`src/rtl/btn_pkg.sv`:
```
`default_nettype none
// +--------------------------------------------------------------------+
// | btn_pkg                                                            |
// | Shared state type and prescaler helper for the button conditioner. |
// | Rev 1.0                                                            |
// +--------------------------------------------------------------------+
package btn_pkg;

  typedef enum logic [1:0] {
    RELEASED   = 2'd0,
    DB_PRESS   = 2'd1,
    PRESSED    = 2'd2,
    DB_RELEASE = 2'd3
  } btn_state_t;

  function automatic int calc_div(input int clk_hz, input int tick_hz);
    return clk_hz / tick_hz;
  endfunction

endpackage
`default_nettype wire

```
`src/rtl/btn_conditioner_if.sv`:
```
`default_nettype none
// +--------------------------------------------------------------------+
// | btn_conditioner_if                                                 |
// | Raw button inputs and conditioned level/strobe outputs.            |
// | Rev 1.0                                                            |
// +--------------------------------------------------------------------+
interface btn_conditioner_if #(
  parameter int N_BTN = 4
);
  logic [N_BTN-1:0] btn_raw;
  logic [N_BTN-1:0] level;
  logic [N_BTN-1:0] press;
  // "release" is a reserved word, hence the suffix
  logic [N_BTN-1:0] release_p;
  logic [N_BTN-1:0] hold;

  modport master (
    output btn_raw,
    input  level,
    input  press,
    input  release_p,
    input  hold
  );

  modport slave (
    input  btn_raw,
    output level,
    output press,
    output release_p,
    output hold
  );
endinterface
`default_nettype wire

```
`src/rtl/btn_channel.sv`:
```
`default_nettype none
// +--------------------------------------------------------------------+
// | btn_channel                                                        |
// | One input: 2-flop synchroniser, debounce FSM, long-press counter.  |
// | Rev 1.0                                                            |
// +--------------------------------------------------------------------+
module btn_channel
  import btn_pkg::*;
#(
  parameter int DEBOUNCE_TICKS = 10,
  parameter int HOLD_TICKS     = 1000
) (
  input  wire logic clk,
  input  wire logic rst,
  input  wire logic tick,
  input  wire logic btn_raw,
  output logic      level,
  output logic      press,
  output logic      release_p,
  output logic      hold
);

  localparam int DW = $clog2(DEBOUNCE_TICKS + 1);
  localparam int HW = $clog2(HOLD_TICKS + 1);
  localparam logic [DW-1:0] DB_LAST   = DW'(DEBOUNCE_TICKS - 1);
  localparam logic [HW-1:0] HOLD_LAST = HW'(HOLD_TICKS - 1);
  localparam logic [HW-1:0] HOLD_MAX  = HW'(HOLD_TICKS);

  logic          sync1_q, sync1_d;
  logic          sync2_q, sync2_d;
  btn_state_t    state_q, state_d;
  logic [DW-1:0] db_cnt_q, db_cnt_d;
  logic [HW-1:0] hold_cnt_q, hold_cnt_d;
  logic          level_q, level_d;
  logic          press_q, press_d;
  logic          release_q, release_d;
  logic          hold_q, hold_d;

  always_comb begin
    sync1_d    = btn_raw;
    sync2_d    = sync1_q;
    state_d    = state_q;
    db_cnt_d   = db_cnt_q;
    hold_cnt_d = hold_cnt_q;
    level_d    = level_q;
    press_d    = 1'b0;
    release_d  = 1'b0;
    hold_d     = 1'b0;

    case (state_q)
      RELEASED: begin
        level_d = 1'b0;
        if (sync2_q) begin
          state_d  = DB_PRESS;
          db_cnt_d = '0;
        end
      end
      DB_PRESS: begin
        // An input change wins over a coincident tick: the tick is dropped
        if (!sync2_q) begin
          state_d = RELEASED;
        end else if (tick) begin
          db_cnt_d = db_cnt_q + 1'b1;
          if (db_cnt_q == DB_LAST) begin
            state_d    = PRESSED;
            level_d    = 1'b1;
            press_d    = 1'b1;
            hold_cnt_d = '0;
          end
        end
      end
      PRESSED: begin
        level_d = 1'b1;
        // Hold counting is independent of the release check so both can fire together
        if (tick && (hold_cnt_q < HOLD_MAX)) begin
          hold_cnt_d = hold_cnt_q + 1'b1;
          hold_d     = (hold_cnt_q == HOLD_LAST);
        end
        if (!sync2_q) begin
          state_d  = DB_RELEASE;
          db_cnt_d = '0;
        end
      end
      DB_RELEASE: begin
        if (sync2_q) begin
          state_d = PRESSED;
        end else if (tick) begin
          db_cnt_d = db_cnt_q + 1'b1;
          if (db_cnt_q == DB_LAST) begin
            state_d   = RELEASED;
            level_d   = 1'b0;
            release_d = 1'b1;
          end
        end
      end
      default: state_d = RELEASED;
    endcase
  end

  always_ff @(posedge clk) begin
    if (rst) begin
      sync1_q    <= 1'b0;
      sync2_q    <= 1'b0;
      state_q    <= RELEASED;
      db_cnt_q   <= '0;
      hold_cnt_q <= '0;
      level_q    <= 1'b0;
      press_q    <= 1'b0;
      release_q  <= 1'b0;
      hold_q     <= 1'b0;
    end else begin
      sync1_q    <= sync1_d;
      sync2_q    <= sync2_d;
      state_q    <= state_d;
      db_cnt_q   <= db_cnt_d;
      hold_cnt_q <= hold_cnt_d;
      level_q    <= level_d;
      press_q    <= press_d;
      release_q  <= release_d;
      hold_q     <= hold_d;
    end
  end

  assign level     = level_q;
  assign press     = press_q;
  assign release_p = release_q;
  assign hold      = hold_q;

endmodule
`default_nettype wire

```
`src/rtl/btn_conditioner.sv`:
```
`default_nettype none
// +--------------------------------------------------------------------+
// | btn_conditioner                                                    |
// | Shared debounce tick prescaler feeding N_BTN independent channels. |
// | Rev 1.0                                                            |
// +--------------------------------------------------------------------+
module btn_conditioner
  import btn_pkg::*;
#(
  parameter int N_BTN          = 4,
  parameter int CLK_HZ         = 100_000_000,
  parameter int TICK_HZ        = 1000,
  parameter int DEBOUNCE_TICKS = 10,
  parameter int HOLD_TICKS     = 1000
) (
  input  wire logic          clk,
  input  wire logic          rst,
  btn_conditioner_if.slave   bus
);

  localparam int DIV = calc_div(CLK_HZ, TICK_HZ);
  localparam int CW  = $clog2(DIV);
  localparam logic [CW-1:0] CNT_LAST = CW'(DIV - 1);

  logic [CW-1:0]    cnt_q, cnt_d;
  logic             tick;
  logic [N_BTN-1:0] level_w;
  logic [N_BTN-1:0] press_w;
  logic [N_BTN-1:0] release_w;
  logic [N_BTN-1:0] hold_w;

  always_comb begin
    tick  = (cnt_q == CNT_LAST);
    cnt_d = tick ? '0 : cnt_q + 1'b1;
  end

  always_ff @(posedge clk) begin
    if (rst) begin
      cnt_q <= '0;
    end else begin
      cnt_q <= cnt_d;
    end
  end

  for (genvar i = 0; i < N_BTN; i++) begin : g_ch
    btn_channel #(
      .DEBOUNCE_TICKS (DEBOUNCE_TICKS),
      .HOLD_TICKS     (HOLD_TICKS)
    ) u_ch (
      .clk       (clk),
      .rst       (rst),
      .tick      (tick),
      .btn_raw   (bus.btn_raw[i]),
      .level     (level_w[i]),
      .press     (press_w[i]),
      .release_p (release_w[i]),
      .hold      (hold_w[i])
    );
  end

  assign bus.level     = level_w;
  assign bus.press     = press_w;
  assign bus.release_p = release_w;
  assign bus.hold      = hold_w;

endmodule
`default_nettype wire

```
`src/flat_wrapper.sv`:
```
// flat-port wrapper written by rule: the top's interface ports become plain ports
module btn_conditioner_flat import btn_pkg::*;
#(
  parameter int N_BTN          = 4,
  parameter int CLK_HZ         = 100_000_000,
  parameter int TICK_HZ        = 1000,
  parameter int DEBOUNCE_TICKS = 10,
  parameter int HOLD_TICKS     = 1000
)
  (clk, rst, bus_btn_raw, bus_level, bus_press, bus_release_p, bus_hold);
  btn_conditioner_if #(.N_BTN(N_BTN)) bus_i ();
  input  wire logic clk;
  input  wire logic rst;
  input wire logic [$bits(bus_i.btn_raw)-1:0] bus_btn_raw;
  output wire logic [$bits(bus_i.level)-1:0] bus_level;
  output wire logic [$bits(bus_i.press)-1:0] bus_press;
  output wire logic [$bits(bus_i.release_p)-1:0] bus_release_p;
  output wire logic [$bits(bus_i.hold)-1:0] bus_hold;
  assign bus_i.btn_raw = bus_btn_raw;
  assign bus_level = bus_i.level;
  assign bus_press = bus_i.press;
  assign bus_release_p = bus_i.release_p;
  assign bus_hold = bus_i.hold;
  btn_conditioner #(.N_BTN(N_BTN), .CLK_HZ(CLK_HZ), .TICK_HZ(TICK_HZ), .DEBOUNCE_TICKS(DEBOUNCE_TICKS), .HOLD_TICKS(HOLD_TICKS)) u_core (.clk(clk), .rst(rst), .bus(bus_i));
endmodule
```
`config.mk`:
```
export PLATFORM = asap7
export DESIGN_NAME = btn_conditioner_flat
export DESIGN_NICKNAME = d
export VERILOG_FILES = /design/src/rtl/btn_pkg.sv /design/src/rtl/btn_conditioner_if.sv /design/src/rtl/btn_channel.sv /design/src/rtl/btn_conditioner.sv /design/src/flat_wrapper.sv
export SDC_FILE = /design/constraint.sdc
export NUM_CORES = 1
export LEC_CHECK = 0
export BUFFER_PORTS_ARGS = -buffer_cell BUFx2_ASAP7_75t_R
export CAP_MARGIN = 25
export CELL_PAD_IN_SITES_DETAIL_PLACEMENT = 0
export CELL_PAD_IN_SITES_GLOBAL_PLACEMENT = 2
export CORE_UTILIZATION = 40
export CORNER = BC
export CTS_CLUSTER_DIAMETER = 5
export DETAILED_ROUTE_END_ITERATION = 16
export PLACE_DENSITY = 0.83
export SLEW_MARGIN = 20
export SYNTH_ARGS = -nofsm -noshare
export SYNTH_HDL_FRONTEND = slang
export SYNTH_SLANG_ARGS = --single-unit
```
`constraint.sdc`:
```
# times in ps, capacitances in fF
create_clock -name clk -period 370 [get_ports clk]
set_input_delay 74 -clock clk [delete_from_list [all_inputs] [get_ports clk]]
set_output_delay 74 -clock clk [all_outputs]
set_load 1 [all_outputs]
```
# After elaboration in Yosys (flattened, before gate mapping)
# Index checks and enable logic that the tools add are counted.
[word_totals]
memories = 0
latch_bits = 0
romBits = 0
input_bits = 6
word_cells = 300
ramBits = 0
register_bits = 105
[classes]
n_lt_le_gt_ge = 4
div_mod_pow = 0
mux = 116
n_mul = 0
bitwise_logic = 20
n_reduce_logical = 41
n_addsub = 9
eq_ne = 73
shift = 0
[op_table]
columns = ["cell", "count"]
rows = [
  ["$mux W10", 16],
  ["$mux W4", 20],
  ["$pmux W10 S2", 4],
  ["$mux W2", 32],
  ["$pmux W4 S4", 4],
  ["$ne A2 B2 Y1 const B", 30],
  ["$reduce_and A6 Y1", 8],
  ["$add A10 B1 Y10 const B", 4],
  ["$eq A10 B10 Y1 const B", 4],
  ["$lt A10 B10 Y1 const B", 4],
  ["$reduce_or A3 Y1", 12],
  ["$mux W1", 32],
  ["$pmux W2 S4", 4],
  ["$ne A3 B3 Y1 const B", 10],
  ["$not A1 Y1", 20],
  ["$reduce_and A5 Y1", 4],
  ["$ne A3 B2 Y1 const B", 6],
  ["$add A17 B1 Y17 const B", 1],
  ["$eq A17 B17 Y1 const B", 1],
  ["$add A4 B1 Y4 const B", 4],
  ["$eq A2 B2 Y1 const B", 8],
  ["$eq A4 B4 Y1 const B", 4],
  ["$pmux W1 S4", 4],
  ["$reduce_and A4 Y1", 4],
  ["other kinds (6)", 23],
]

# Longest topological paths before layout
# Gate-level depths: netlist (run 1).
[depth]
word_depth = 5
depth_mapped = 9

# Hierarchy
# Synthesis (run 1) repeated with hierarchy kept, for this count alone.
[unflattened]
cells_unflattened = 642
hier_area_um2 = 80.846
[by_module_without_submodules]
columns = ["module", "cells_per_inst", "area_each_um2", "n_inst"]
rows = [
  ["btn_channel at u_core.g_ch[0].u_ch ...", 142, 17.540, 3],
  ["btn_channel at u_core.g_ch[3].u_ch", 138, 17.073, 1],
  ["btn_conditioner", 78, 11.154, 1],
]

# Least setup slack after synthesis (run 1)
# Ideal clock, no wire load.
[synth_timing]
path_kind = "flip-flop to flip-flop"
startpoint = "register u_core.cnt_q[0]"
endpoint = "register u_core.g_ch[2].u_ch.hold_cnt_q[4]"
required_time_ps = 354.8
path_slack_ps = 98.6
arrival_time_ps = 256.2
path_stages_with_launch = 10
setup_time_ps = 15.2
path_buffers = 3
period_less_slack_ps = 271.4
path_cell_list = "DFFHQNx1 OR5x1 BUFx3 OR5x1 OR5x1 AO22x2 BUFx6f BUFx6f OAI21x1 OA211x2"
[synth_via]
elab_chain_len = 4
[synth_lines]
columns = ["item", "line", "source"]
rows = [
  ["from (decl)", "btn_conditioner.sv:25", "logic [CW-1:0] cnt_q, cnt_d;"],
  ["from (signal assigned)", "btn_conditioner.sv:41", "cnt_q <= cnt_d;"],
  ["$eq A17 B17 Y1 (*)", "btn_conditioner.sv:33", "tick = (cnt_q == CNT_LAST);"],
  ["$logic_and A1 B1 Y1", "btn_channel.sv:75", "if (tick && (hold_cnt_q < HOLD_MAX)) begin"],
  ["$ne A2 B2 Y1 (no source line)", "n/a", ""],
  ["$reduce_and A5 Y1 (no source line) (*)", "n/a", ""],
  ["to (signal assigned)", "btn_channel.sv:116", "hold_cnt_q <= hold_cnt_d;"],
  ["to (decl)", "btn_channel.sv:33", "logic [HW-1:0] hold_cnt_q, hold_cnt_d;"],
]
# Every way passes the cells marked *; elsewhere a longest branch is shown, timed or not.
# A chain may end at the register's enable or synchronous reset.

# Worst setup path after layout (run 1)
[layout_timing]
startpoint = "register u_core.cnt_q[1]"
endpoint = "register u_core.g_ch[2].u_ch.hold_cnt_q[4]"
# The elaborated chain is that of the path after synthesis.

==> results of run 1 <==
kinds of logic after synthesis:
group	share of synthesized area
and+or+nand+nor	0.2948
AOI/OAI and AO/OA	0.1908
DFF	0.3925
xor gates and xnor gates	0.03720
buffers and inverters	0.08467
cell usage in the layout, fill, tap and decap left out, types with 4 or more instances in the layout:
cell	Yosys	final
AND3x1	55	55
XNOR2x2	9	9
NOR2x1	35	35
AO221x1	7	7
OR3x1	32	32
OR2x2	14	14
XOR2x2	8	8
OR4x1	19	19
AND2x2	25	25
OA211x2	20	20
INVx1	84	84
AO32x1	4	4
BUFx4	0	9
AND4x1	21	21
OA21x2	16	16
BUFx2	35	23
NAND2x1	27	27
AND5x1	4	4
DFFHQNx1	105	105
AOI21x1	19	19
AO21x1	34	34
OAI21x1	20	20
OR5x1	13	13
layer usage:
metal	vias up	global-route usage
M4	20	0.02102
M5	0	0.01162
M2	2922	0.1533
M6	0	0
M3	169	0.1291
M1	2156	-
M7	-	0
state kept, by name (all words and copies together), names as in the netlist:
name,cells
u_core.g_ch.u_ch.release_p,4
u_core.g_ch.u_ch.press,4
u_core.g_ch.u_ch.db_cnt_q,16
u_core.g_ch.u_ch.sync1_q,4
u_core.g_ch.u_ch.hold_cnt_q,40
u_core.cnt_q,17
u_core.g_ch.u_ch.hold,4
u_core.g_ch.u_ch.state_q,8
u_core.g_ch.u_ch.sync2_q,4
u_core.g_ch.u_ch.level,4
worst max-delay path, cell delays in order (launching register included):
cell and delay [ps]:
DFFHQNx1 52, OR5x1 51, OR5x1 45, OR3x1 37
AO22x2 44, AO21x2 31, OA211x2 28
power by group:
group	leakage [nW]	switching [W]	internal (W)	total, W
Clock	1.26	0.000140	0.0000987	0.000239
Sequential	17.3	0.00000413	0.000427	0.000431
Combinational	31.1	0.0000157	0.00000982	0.0000255
Total	49.7	0.000160	0.000536	0.000695
layout make-up:
type	count	area, sq um
fill	939	110.4
multi-input combinational	398	40.78
sequential	105	30.62
inverter	84	3.674
tap	102	2.974
timing repair buffer	24	1.793
clock buffer	14	1.531
clock inverter	1	0.1021
worst max path at each step:
stage / startpoint / endpoint / slack [ps]
4_1_cts: u_core.cnt_q[1]$_SDFF_PP0_ / u_core.g_ch[2].u_ch.hold_cnt_q[4]$_SDFFE_PP0P_ / 77
3_5_place_dp: u_core.cnt_q[0]$_SDFF_PP0_ / u_core.g_ch[2].u_ch.hold_cnt_q[4]$_SDFFE_PP0P_ / 71
2_1_floorplan: u_core.cnt_q[0]$_SDFF_PP0_ / u_core.g_ch[2].u_ch.hold_cnt_q[4]$_SDFFE_PP0P_ / 99
6_report: u_core.cnt_q[1]$_SDFF_PP0_ / u_core.g_ch[2].u_ch.hold_cnt_q[4]$_SDFFE_PP0P_ / 75
3_3_place_gp: u_core.cnt_q[0]$_SDFF_PP0_ / u_core.g_ch[2].u_ch.hold_cnt_q[4]$_SDFFE_PP0P_ / 76
5_1_grt: u_core.cnt_q[0]$_SDFF_PP0_ / u_core.g_ch[2].u_ch.hold_cnt_q[1]$_SDFFE_PP0P_ / 69
through the flow:
step	instances	utilization	setup WS, ps
after floorplan	625	-	98.64
after global placement	713	0.4162	76.19
after detailed placement	713	0.4162	71.45
after CTS	728	0.4247	77.07
after global routing	728	0.4247	69.19
final	728	0.4247	74.84
==> impl_results.md, run 1 <==
* Final Setup Violations at 0
* DRT antenna net count at 0
* # diodes at 0
* Worst skew pair latency at 50 ps
* Final hold violations at 0
* Hold path cells at 1
* Share of the synthesized area in the top cell type at 0.3925
* First-pass GRT wire length at 2241 microns
* Die Wd at 15.96 microns
* Reg2reg end: u_core.g_ch[2].u_ch.hold_cnt_q[4]$_SDFFE_PP0P_
* Count leader, synth: DFFHQNx1
* Tot GR Track Use at 0.06480
* Post-DP HPWL at 945.5 microns
* Total Nets Final at 628
* Rows at 51
* Startpoint Class: flop
* CTS buffer count at 9
* Worst hold slack at about 30 ps
* H-tree depth at 3
* Post-synth top area cell: DFFHQNx1
* Core area at 191.8 sq um
* M2 Wirelength at 593 microns
* Kind of end point of the critical path: flop
* TNS Setup at 0 ps
* Yosys warns at 1
* Initial DRC Count at roughly 160
* Post_cts resized at 0
* Die extent in y at roughly 16 microns
* Critical-path maximum fanout at 19
* Final Cell Area at between 80 and 90 sq um
* Synth async-reset ratio at 0
* Post-synthesis instance total at 625
* Hold Path Origin: u_core.g_ch[0].u_ch.sync1_q$_SDFF_PP0_
* Share of cells above drive strength 1 at 0.2141
* Post-layout power at 0.0006954 W
* Detailed Route WL at 1347 microns
* Pwr/cell area at about 8500 nW/um^2
* Vias at approximately 5300
* Status: completed
* Relative slew slack at 0.6444
* Register area share after synthesis at 0.3925
* CP required at 419 ps
* Final period util at 0.7977
* WL M4 at 75 microns
* Max Freq at 3.388 GHz
* Netlist cell types at 33
* Slew Limit Fails at 0
* Global route total overflow at 0
* Synthesis-to-finish area growth at 4.449%
* Dpl cell area at 79.84 sq um
* Highest metal used: M5
* Max clock buf depth at 2
* CTS root buffer: BUFx4
* Synth Flop Type: DFFHQNx1
* MaxCap Viol Count at 0
* I/O pin count at 22
* Clk sink count at roughly 110
* R2r worst-path depth at 6
* Crit Reg-Reg Startpoint: u_core.cnt_q[1]$_SDFF_PP0_
* Reg2reg setup slack at 75 ps
* Largest net degree at the start of global routing at 33
* Die area at 254.8 sq um
* Global placer's final weighted congestion at 0.5421
* Worst-path clk slew at between 20 and 25 ps
* PortBufs at 21
* CP arrival at 344 ps
* 1st-pass router iterations at 3
* Mapped Area at 78.00 sq um
* Initial Util at 0.4066
* Clock Skews at around 3.8 ps
* RSZ-0062 raised after global routing: no
* Synth Area per Inst at 0.1248 sq um
* Worst vdd ir at 2355 uV
* HP Class: flop to flop
* Setup CP Type: flop to flop
* Post-route DRC at 0
* Setup Buffers After CTS at 0
* Vias/cell at 7.235
* #FFs+latches synth at 105
* Quantity of hold-fixing buffers added after cts at 0
* M3 wire length at 663 microns
* Crit path time final at roughly 300 ps
* Most frequent cells after synthesis: DFFHQNx1 (105), INVx1 (84), AND3x1 (55)
* Area contributors post-synth: DFFHQNx1 (39%), AND3x1 (6.2%), INVx1 (4.7%), NOR2x1 (3.9%), AO21x1 (3.8%)
* Worst Hold End: u_core.g_ch[0].u_ch.sync2_q$_SDFF_PP0_
* Vias in the first global route at approximately 4900
* Syn nets at roughly 630
* CTS tree: done
* Worst slew pin tran at 113.8 ps
* Wire per inst at approximately 1.9 microns
* LEAKAGE at 49.66 nW
(Power assumes the default switching activity.)
==> inputs of run 2 (changes only) <==
--- a/config.mk
+++ b/config.mk
@@ -9,11 +9,11 @@
 export CAP_MARGIN = 25
 export CELL_PAD_IN_SITES_DETAIL_PLACEMENT = 0
 export CELL_PAD_IN_SITES_GLOBAL_PLACEMENT = 2
-export CORE_UTILIZATION = 40
+export CORE_UTILIZATION = 37
 export CORNER = BC
 export CTS_CLUSTER_DIAMETER = 5
 export DETAILED_ROUTE_END_ITERATION = 16
-export PLACE_DENSITY = 0.83
+export PLACE_DENSITY = 0.81
 export SLEW_MARGIN = 20
 export SYNTH_ARGS = -nofsm -noshare
 export SYNTH_HDL_FRONTEND = slang
==> constraint.sdc (replaced) <==
# times in ps, capacitances in fF
create_clock -name clk -period 240 [get_ports clk]
set_input_delay 48 -clock clk [delete_from_list [all_inputs] [get_ports clk]]
set_output_delay 48 -clock clk [all_outputs]
set_load 1 [all_outputs]
==> impl_results.md, run 2 (synthesis gave the netlist of run 1 again) <==
* Status: completed
* Clk sink count at 105 (unchanged)
* LEAKAGE at 54.95 nW (+11%)
* Highest metal used: M5
* Post-route DRC at 0 (unchanged)
* Worst vdd ir at 2959 uV (+26%)
* Reg2reg setup slack at 9 ps (-66 ps)
* Startpoint Class: flop
* Global placer's final weighted congestion at 0.5616 (+3.6%)
* Layout Cells excl Fill at 767 (+5.4%)
* Crit path time final at 231.0 ps (-64.16 ps)
* MaxCap Viol Count at 0 (unchanged)
* Sequential Area at 30.63 sq um (about the same)
* Vias at 5426 (+3.0%)
* Filler cells at 1019 (+8.5%)
* # diodes at 0 (unchanged)
* Most frequent cells in the layout: DFFHQNx1 (104), INVx1 (84), AND3x1 (54)
* Worst skew pair latency at 50 ps (about the same)
* Vias in the first global route at 5157 (+4.9%)
* 1st-pass router iterations at 4 (+1)
* Relative slew slack at 0.7873 (+0.1429)
* Setup Buffers After CTS at 0 (unchanged)
* HP Class: primary input to flop
* M3 wire length at 694 microns (+4.7%)
* TNS Setup at 0 ps (unchanged)
* Die area at 272.9 sq um (+7.1%)
* Pwr/cell area at 12570 nW/um^2 (+47%)
* CP required at 284 ps (-135 ps)
* Worst hold slack at 7.502 ps (-22.62 ps)
* Global route total overflow at 0 (unchanged)
* Detailed Route WL at 1393 microns (+3.4%)
* Worst-path clk slew at 22 ps (-2 ps)
* I/O pin count at 22 (unchanged)
* Final hold violations at 0 (unchanged)
* Initial Util at 0.3767 (-0.02994)
* First-pass GRT wire length at 2294 microns (+2.4%)
* Biggest regs: u_core.g_ch.u_ch.hold_cnt_q: 40 flops, u_core.cnt_q: 17 flops, u_core.g_ch.u_ch.db_cnt_q: 16 flops
* RSZ-0062 raised after global routing: no
* CP arrival at 275 ps (-69 ps)
* Max clock buf depth at 2 (unchanged)
* R2r worst-path depth at 7 (+1)
* Total Nets Final at 663 (+5.6%)
* Crit Reg-Reg Startpoint: u_core.cnt_q[3]$_SDFF_PP0_
* Die extent in y at 16.52 microns (+3.5%)
* Post-layout power at 0.001067 W (+53%)
* Vias/cell at 7.074 (-2.2%)
* Worst slew pin tran at 68.07 ps (-45.72 ps)
* CTS tree: done
* Initial DRC Count at 195 (+23%)
* Commonest non-fill, non-tap cell in the layout: DFFHQNx1
* Share of cells above drive strength 1 at 0.2617 (+0.04767)
* WL M4 at 77 microns (+2.7%)
* Max Freq at 4.329 GHz (+28%)
* DP Cell Count at 752 (+5.5%)
* PortBufs at 21 (unchanged)
* Max reg flops at 40 (unchanged)
* Hold Path Origin: bus_btn_raw[0]
* Rows at 53 (+3.9%)
* Post-DP HPWL at 1001 microns (+5.9%)
* DRT antenna net count at 0 (unchanged)
* Largest net degree at the start of global routing at 34 (+3.0%)
* Multi-input gate area at 40.87 sq um (+0.21%)
* CTS root buffer: BUFx4
* Kind of end point of the critical path: flop
* Wire per inst at 1.816 microns (-1.8%)
* Reg2reg end: u_core.g_ch[2].u_ch.hold_cnt_q[4]$_SDFFE_PP0P_
* Core area at 207.1 sq um (+7.9%)
* Clock Skews at 3.842 ps (+0.06376 ps)
* Worst Hold End: u_core.g_ch[0].u_ch.sync1_q$_SDFF_PP0_
* CTS buffer count at 9 (unchanged)
* Setup CP Type: flop to flop
* Tot GR Track Use at 0.06424 (-0.0005561)
* Largest register by flop count: u_core.g_ch.u_ch.hold_cnt_q
* Final Setup Violations at 0 (unchanged)
* Synthesis-to-finish area growth at 8.860%
* Hold path cells at 2 (+1)
* Die Wd at 16.52 microns (+3.5%)
* Final period util at 0.9625 (+0.1648)
* Slew Limit Fails at 0 (unchanged)
* Critical-path maximum fanout at 12 (-7)
* M2 Wirelength at 596 microns (+0.51%)
* H-tree depth at 3 (unchanged)
==> run 2: cell type report <==
cell class	count	area share
timing repair buffer	59	0.05992
inverter	84	0.04327
clock buffer	13	0.01666
tap	106	0.03640
clock inverter	2	0.001717
sequential	105	0.3607
multi-input combinational	398	0.4813
==> run 2: report_power, final <==
part	switching, W	internal, W	total [W]
sequential	0.00000386	0.000659	0.000663
clock	0.000215	0.000143	0.000358
combinational	0.0000277	0.0000183	0.0000461
total	0.000246	0.000820	0.00107
==> run 2: how the worst max path moves through the flow <==
stage	endpoint	cells past startpoint	start	slack, ps
floorplan	u_core.g_ch[2].u_ch.hold_cnt_q[4]$_SDFFE_PP0P_	9	u_core.cnt_q[0]$_SDFF_PP0_	-21
global placement	u_core.g_ch[2].u_ch.hold_cnt_q[4]$_SDFFE_PP0P_	7	u_core.cnt_q[4]$_SDFF_PP0_	9
detailed placement	u_core.g_ch[0].u_ch.hold_cnt_q[7]$_SDFFE_PP0P_	7	u_core.cnt_q[0]$_SDFF_PP0_	5
CTS	u_core.g_ch[1].u_ch.hold_cnt_q[7]$_SDFFE_PP0P_	8	u_core.cnt_q[0]$_SDFF_PP0_	4
global route	u_core.g_ch[2].u_ch.hold_cnt_q[6]$_SDFFE_PP0P_	7	u_core.cnt_q[3]$_SDFF_PP0_	2
finish	u_core.g_ch[2].u_ch.hold_cnt_q[4]$_SDFFE_PP0P_	7	u_core.cnt_q[3]$_SDFF_PP0_	9
==> run 2: per-stage QoR <==
step,utilization,area [sq um],setup WS (ps)
after floorplan,-,78.18,-21.27
after global placement,0.4021,83.28,8.661
after detailed placement,0.4021,83.28,5.203
after CTS,0.4097,84.84,3.634
after global routing,0.4100,84.91,2.442
final,0.4100,84.91,8.998
==> run 2: critical path, cell delays in order, from the launching register on <==
cell and delay (ps):
DFFHQNx1 42, OR5x1 36, OR5x1 35, OR5x1 32
AO22x2 28, BUFx6f 21, OAI21x1 9, OA211x2 21
==> run 2: per-layer routing <==
layer  vias up  track usage
M1        2225            -
M2        2988       0.1483
M3         195       0.1310
M4          18      0.01803
M5           0      0.01444
M6           0            0
M7           -            0
==> run 2: repair_timing <==
item / 4_1_cts / 5_1_grt
endpoints found under the hold margin: 0 / 0
gates resized for setup: 0 / 2
hold buffers: 0 / 0
endpoints found under the setup margin: 0 / 9
==> inputs of run 3 (changes only) <==
--- a/config.mk
+++ b/config.mk
@@ -5,6 +5,7 @@
 export SDC_FILE = /design/constraint.sdc
 export NUM_CORES = 1
 export LEC_CHECK = 0
+export ABC_AREA = 1
 export BUFFER_PORTS_ARGS = -buffer_cell BUFx2_ASAP7_75t_R
 export CAP_MARGIN = 25
 export CELL_PAD_IN_SITES_DETAIL_PLACEMENT = 0
==> impl_results.md, run 3 <==
* PortBufs at 21 (unchanged)
* Syn nets at 785 (+24%)
* Yosys warns at 1 (unchanged)
* Commonest non-fill, non-tap cell in the layout: NAND2x1
* Final Setup Violations at 0 (unchanged)
* Final period util at 0.9298 (-0.03266)
* Startpoint Class: flop
* Synthesis-to-finish area growth at 5.764%
* Worst slew pin tran at 81.45 ps (+13.38 ps)
* CP required at 283 ps (about the same)
* CTS tree: done
* Critical-path maximum fanout at 12 (unchanged)
* Wire per inst at 1.584 microns (-13%)
* Clk sink count at 105 (unchanged)
* Reg2reg end: u_core.g_ch[1].u_ch.hold_cnt_q[9]$_SDFFE_PP0P_
* H-tree depth at 3 (unchanged)
* Rows at 58 (+9.4%)
* HP Class: primary input to flop
* CTS buffer count at 9 (unchanged)
* Max clock buf depth at 2 (unchanged)
* Quantity of hold-fixing buffers added after cts at 0 (unchanged)
* Final hold violations at 0 (unchanged)
* Place WS at 15.22 ps (+10.01 ps)
* Die extent in y at 17.88 microns (+8.2%)
* Crit path from: u_core.cnt_q[10]$_SDFF_PP0_
* Relative slew slack at 0.7455 (-0.04180)
* Clock Skews at 4.070 ps (+0.2284 ps)
* Global route total overflow at 0 (unchanged)
* Post-layout power at 0.001152 W (+8.0%)
* Post-route DRC at 0 (unchanged)
* Mapped Area at 93.33 sq um (+20%)
* Global placer's final weighted congestion at 0.5013 (-11%)
* RSZ-0062 raised after global routing: no
* First-pass GRT wire length at 2483 microns (+8.2%)
* Synth Area per Inst at 0.1198 sq um (-4.0%)
* CTS root buffer: BUFx4
* Post-synth top area cell: DFFHQNx1
* Max Freq at 4.481 GHz (+3.5%)
* Most frequent cells after synthesis: NAND2x1 (116), INVx1 (109), DFFHQNx1 (105)
* Kind of end point of the critical path: flop
* Share of cells above drive strength 1 at 0.1809 (-0.08082)
* Final worst slack at 16.84 ps (+7.839 ps)
* Initial Util at 0.3767 (about the same)
* Area contributors post-synth: DFFHQNx1 (33%), NAND2x1 (11%), AOI21x1 (11%), NOR2x1 (9.2%), OAI21x1 (5.6%)
* Worst vdd ir at 4311 uV (+46%)
* Share of the synthesized area in the top cell type at 0.3281 (-0.06445)
* Register area share after synthesis at 0.3281 (-0.06445)
* LEAKAGE at 60.07 nW (+9.3%)
* Most frequent cells in the layout: NAND2x1 (116), INVx1 (109), DFFHQNx1 (105), NOR2x1 (98), AOI21x1 (86)
* Reg2reg setup slack at 17 ps (+8 ps)
* Die Wd at 17.88 microns (+8.2%)
* MaxCap Viol Count at 0 (unchanged)
* Setup CP Type: flop to flop
* Post_cts resized at 0 (unchanged)
* Post-DP HPWL at 1055 microns (+5.4%)
* Vias at 5715 (+5.3%)
* Biggest regs: u_core.g_ch.u_ch.hold_cnt_q: 40 flops, u_core.cnt_q: 17 flops, u_core.g_ch.u_ch.db_cnt_q: 16 flops
* Largest register by flop count: u_core.g_ch.u_ch.hold_cnt_q
* Synth Flop Type: DFFHQNx1
* Crit Reg-Reg Startpoint: u_core.cnt_q[10]$_SDFF_PP0_
* Crit path time final at 223.2 ps (-7.839 ps)
* Synth async-reset ratio at 0 (unchanged)
* Layout Cells excl Fill at 912 (+19%)
* Setup Buffers After CTS at 0 (unchanged)
* Count leader, synth: NAND2x1
* Final Cell Area at 98.71 sq um (+16%)
* R2r worst-path depth at 9 (+2)
* Initial DRC Count at 77 (-61%)
* 1st-pass router iterations at 3 (-1)
* DRT antenna net count at 0 (unchanged)
* Core area at 247.8 sq um (+20%)
* # diodes at 0 (unchanged)
* #FFs+latches synth at 105 (unchanged)
* Die area at 319.7 sq um (+17%)
* Status: completed
* I/O pin count at 22 (unchanged)
* Vias/cell at 6.266 (-11%)
* Filler cells at 1273 (+25%)
* Dpl cell area at 96.65 sq um (+16%)
* Tot GR Track Use at 0.05777 (-0.006475)
* Vias in the first global route at 5456 (+5.8%)
* Worst skew pair latency at 51 ps (about the same)
* Post-synthesis instance total at 779 (+25%)
* Detailed Route WL at 1445 microns (+3.7%)
* Worst-path clk slew at 22 ps (about the same)
* DP Cell Count at 898 (+19%)
* Netlist cell types at 30 (-9.1%)
* Total Nets Final at 799 (+21%)
* CP arrival at 266 ps (-9 ps)
* Slew Limit Fails at 0 (unchanged)
* Largest net degree at the start of global routing at 35 (+2.9%)
* Pwr/cell area at 11670 nW/um^2 (-7.1%)
* Crit path to: u_core.g_ch[1].u_ch.hold_cnt_q[9]$_SDFFE_PP0P_
* Max reg flops at 40 (unchanged)
* TNS Setup at 0 ps (unchanged)
==> run 3: cell types whose count changed in the layout (fill, tap and decap cells not counted), sizes merged, moves of 18 or more <==
| cell | previous run | this run |
|---|---|---|
| NAND2 | 27 | 118 |
| INV | 86 | 116 |
| AND3 | 55 | 32 |
| OR3 | 32 | 1 |
| AOI21 | 19 | 86 |
| OAI21 | 20 | 45 |
| NOR2 | 35 | 109 |
| AO21 | 35 | 17 |
==> run 3: layer usage <==
layer | global-route usage | wire length (microns) | vias up
M1 | - | - | 2486
M2 | 0.1394 | 665 | 3079
M3 | 0.1146 | 700 | 130
M4 | 0.01497 | 57 | 20
M5 | 0.01221 | 22 | 0
M6 | 0 | 0 | 0
M7 | 0 | 0 | -
==> run 3: stage by stage <==
step           hold WS, ps  utilization
2_1_floorplan        32.83            -
3_3_place_gp         33.18       0.3901
3_5_place_dp         33.24       0.3901
4_1_cts              4.691       0.3984
5_1_grt              3.324       0.3984
6_report             6.575       0.3984
==> run 3: layout make-up <==
cell class              count  area (sq um)  area share
flip-flops and latches    105         30.62      0.3102
well taps                 116         3.383     0.03427
repair buffers             45         3.689     0.03737
multi-input cells         516         53.77      0.5448
clock buffers              14         2.056     0.02083
inverters                 116         5.190     0.05258
==> run 3: worst min-delay path by stage <==
stage                     slack [ps]                                    from  cells after the start                                     end
after floorplan                   33  u_core.g_ch[0].u_ch.sync1_q$_SDFF_PP0_                      1  u_core.g_ch[0].u_ch.sync2_q$_SDFF_PP0_
final                              7                          bus_btn_raw[0]                      2  u_core.g_ch[0].u_ch.sync1_q$_SDFF_PP0_
after global routing               3                          bus_btn_raw[2]                      2  u_core.g_ch[2].u_ch.sync1_q$_SDFF_PP0_
after detailed placement          33  u_core.g_ch[3].u_ch.sync1_q$_SDFF_PP0_                      1  u_core.g_ch[3].u_ch.sync2_q$_SDFF_PP0_
after global placement            33  u_core.g_ch[3].u_ch.sync1_q$_SDFF_PP0_                      1  u_core.g_ch[3].u_ch.sync2_q$_SDFF_PP0_
after CTS                          5                          bus_btn_raw[0]                      2  u_core.g_ch[0].u_ch.sync1_q$_SDFF_PP0_
==> run 3: cell families after synthesis <==
group / Yosys count / share of synthesized area
AO/OA/AOI/OAI: 167 / 0.2012
buffers and inverters: 158 / 0.09577
AND/OR/NAND/NOR: 322 / 0.3285
flip-flops: 105 / 0.3281
XOR/XNOR: 27 / 0.04640
==> run 3: critical path, cell delays in order, from the launching register on <==
cell and delay (ps):
DFFHQNx1 51, NOR2x2 15, NAND2x1 15, NOR2x2 14, NAND2x2 12, NOR2x2 24, AOI21x1 21, NOR2x2 27
AND2x4 24, NOR2x2 6
==> run 3: report_power, final <==
part           switching [W]  leakage [nW]  internal [W]
combinational      0.0000339          41.0     0.0000160
sequential        0.00000515          17.3      0.000658
clock               0.000217          1.77      0.000221
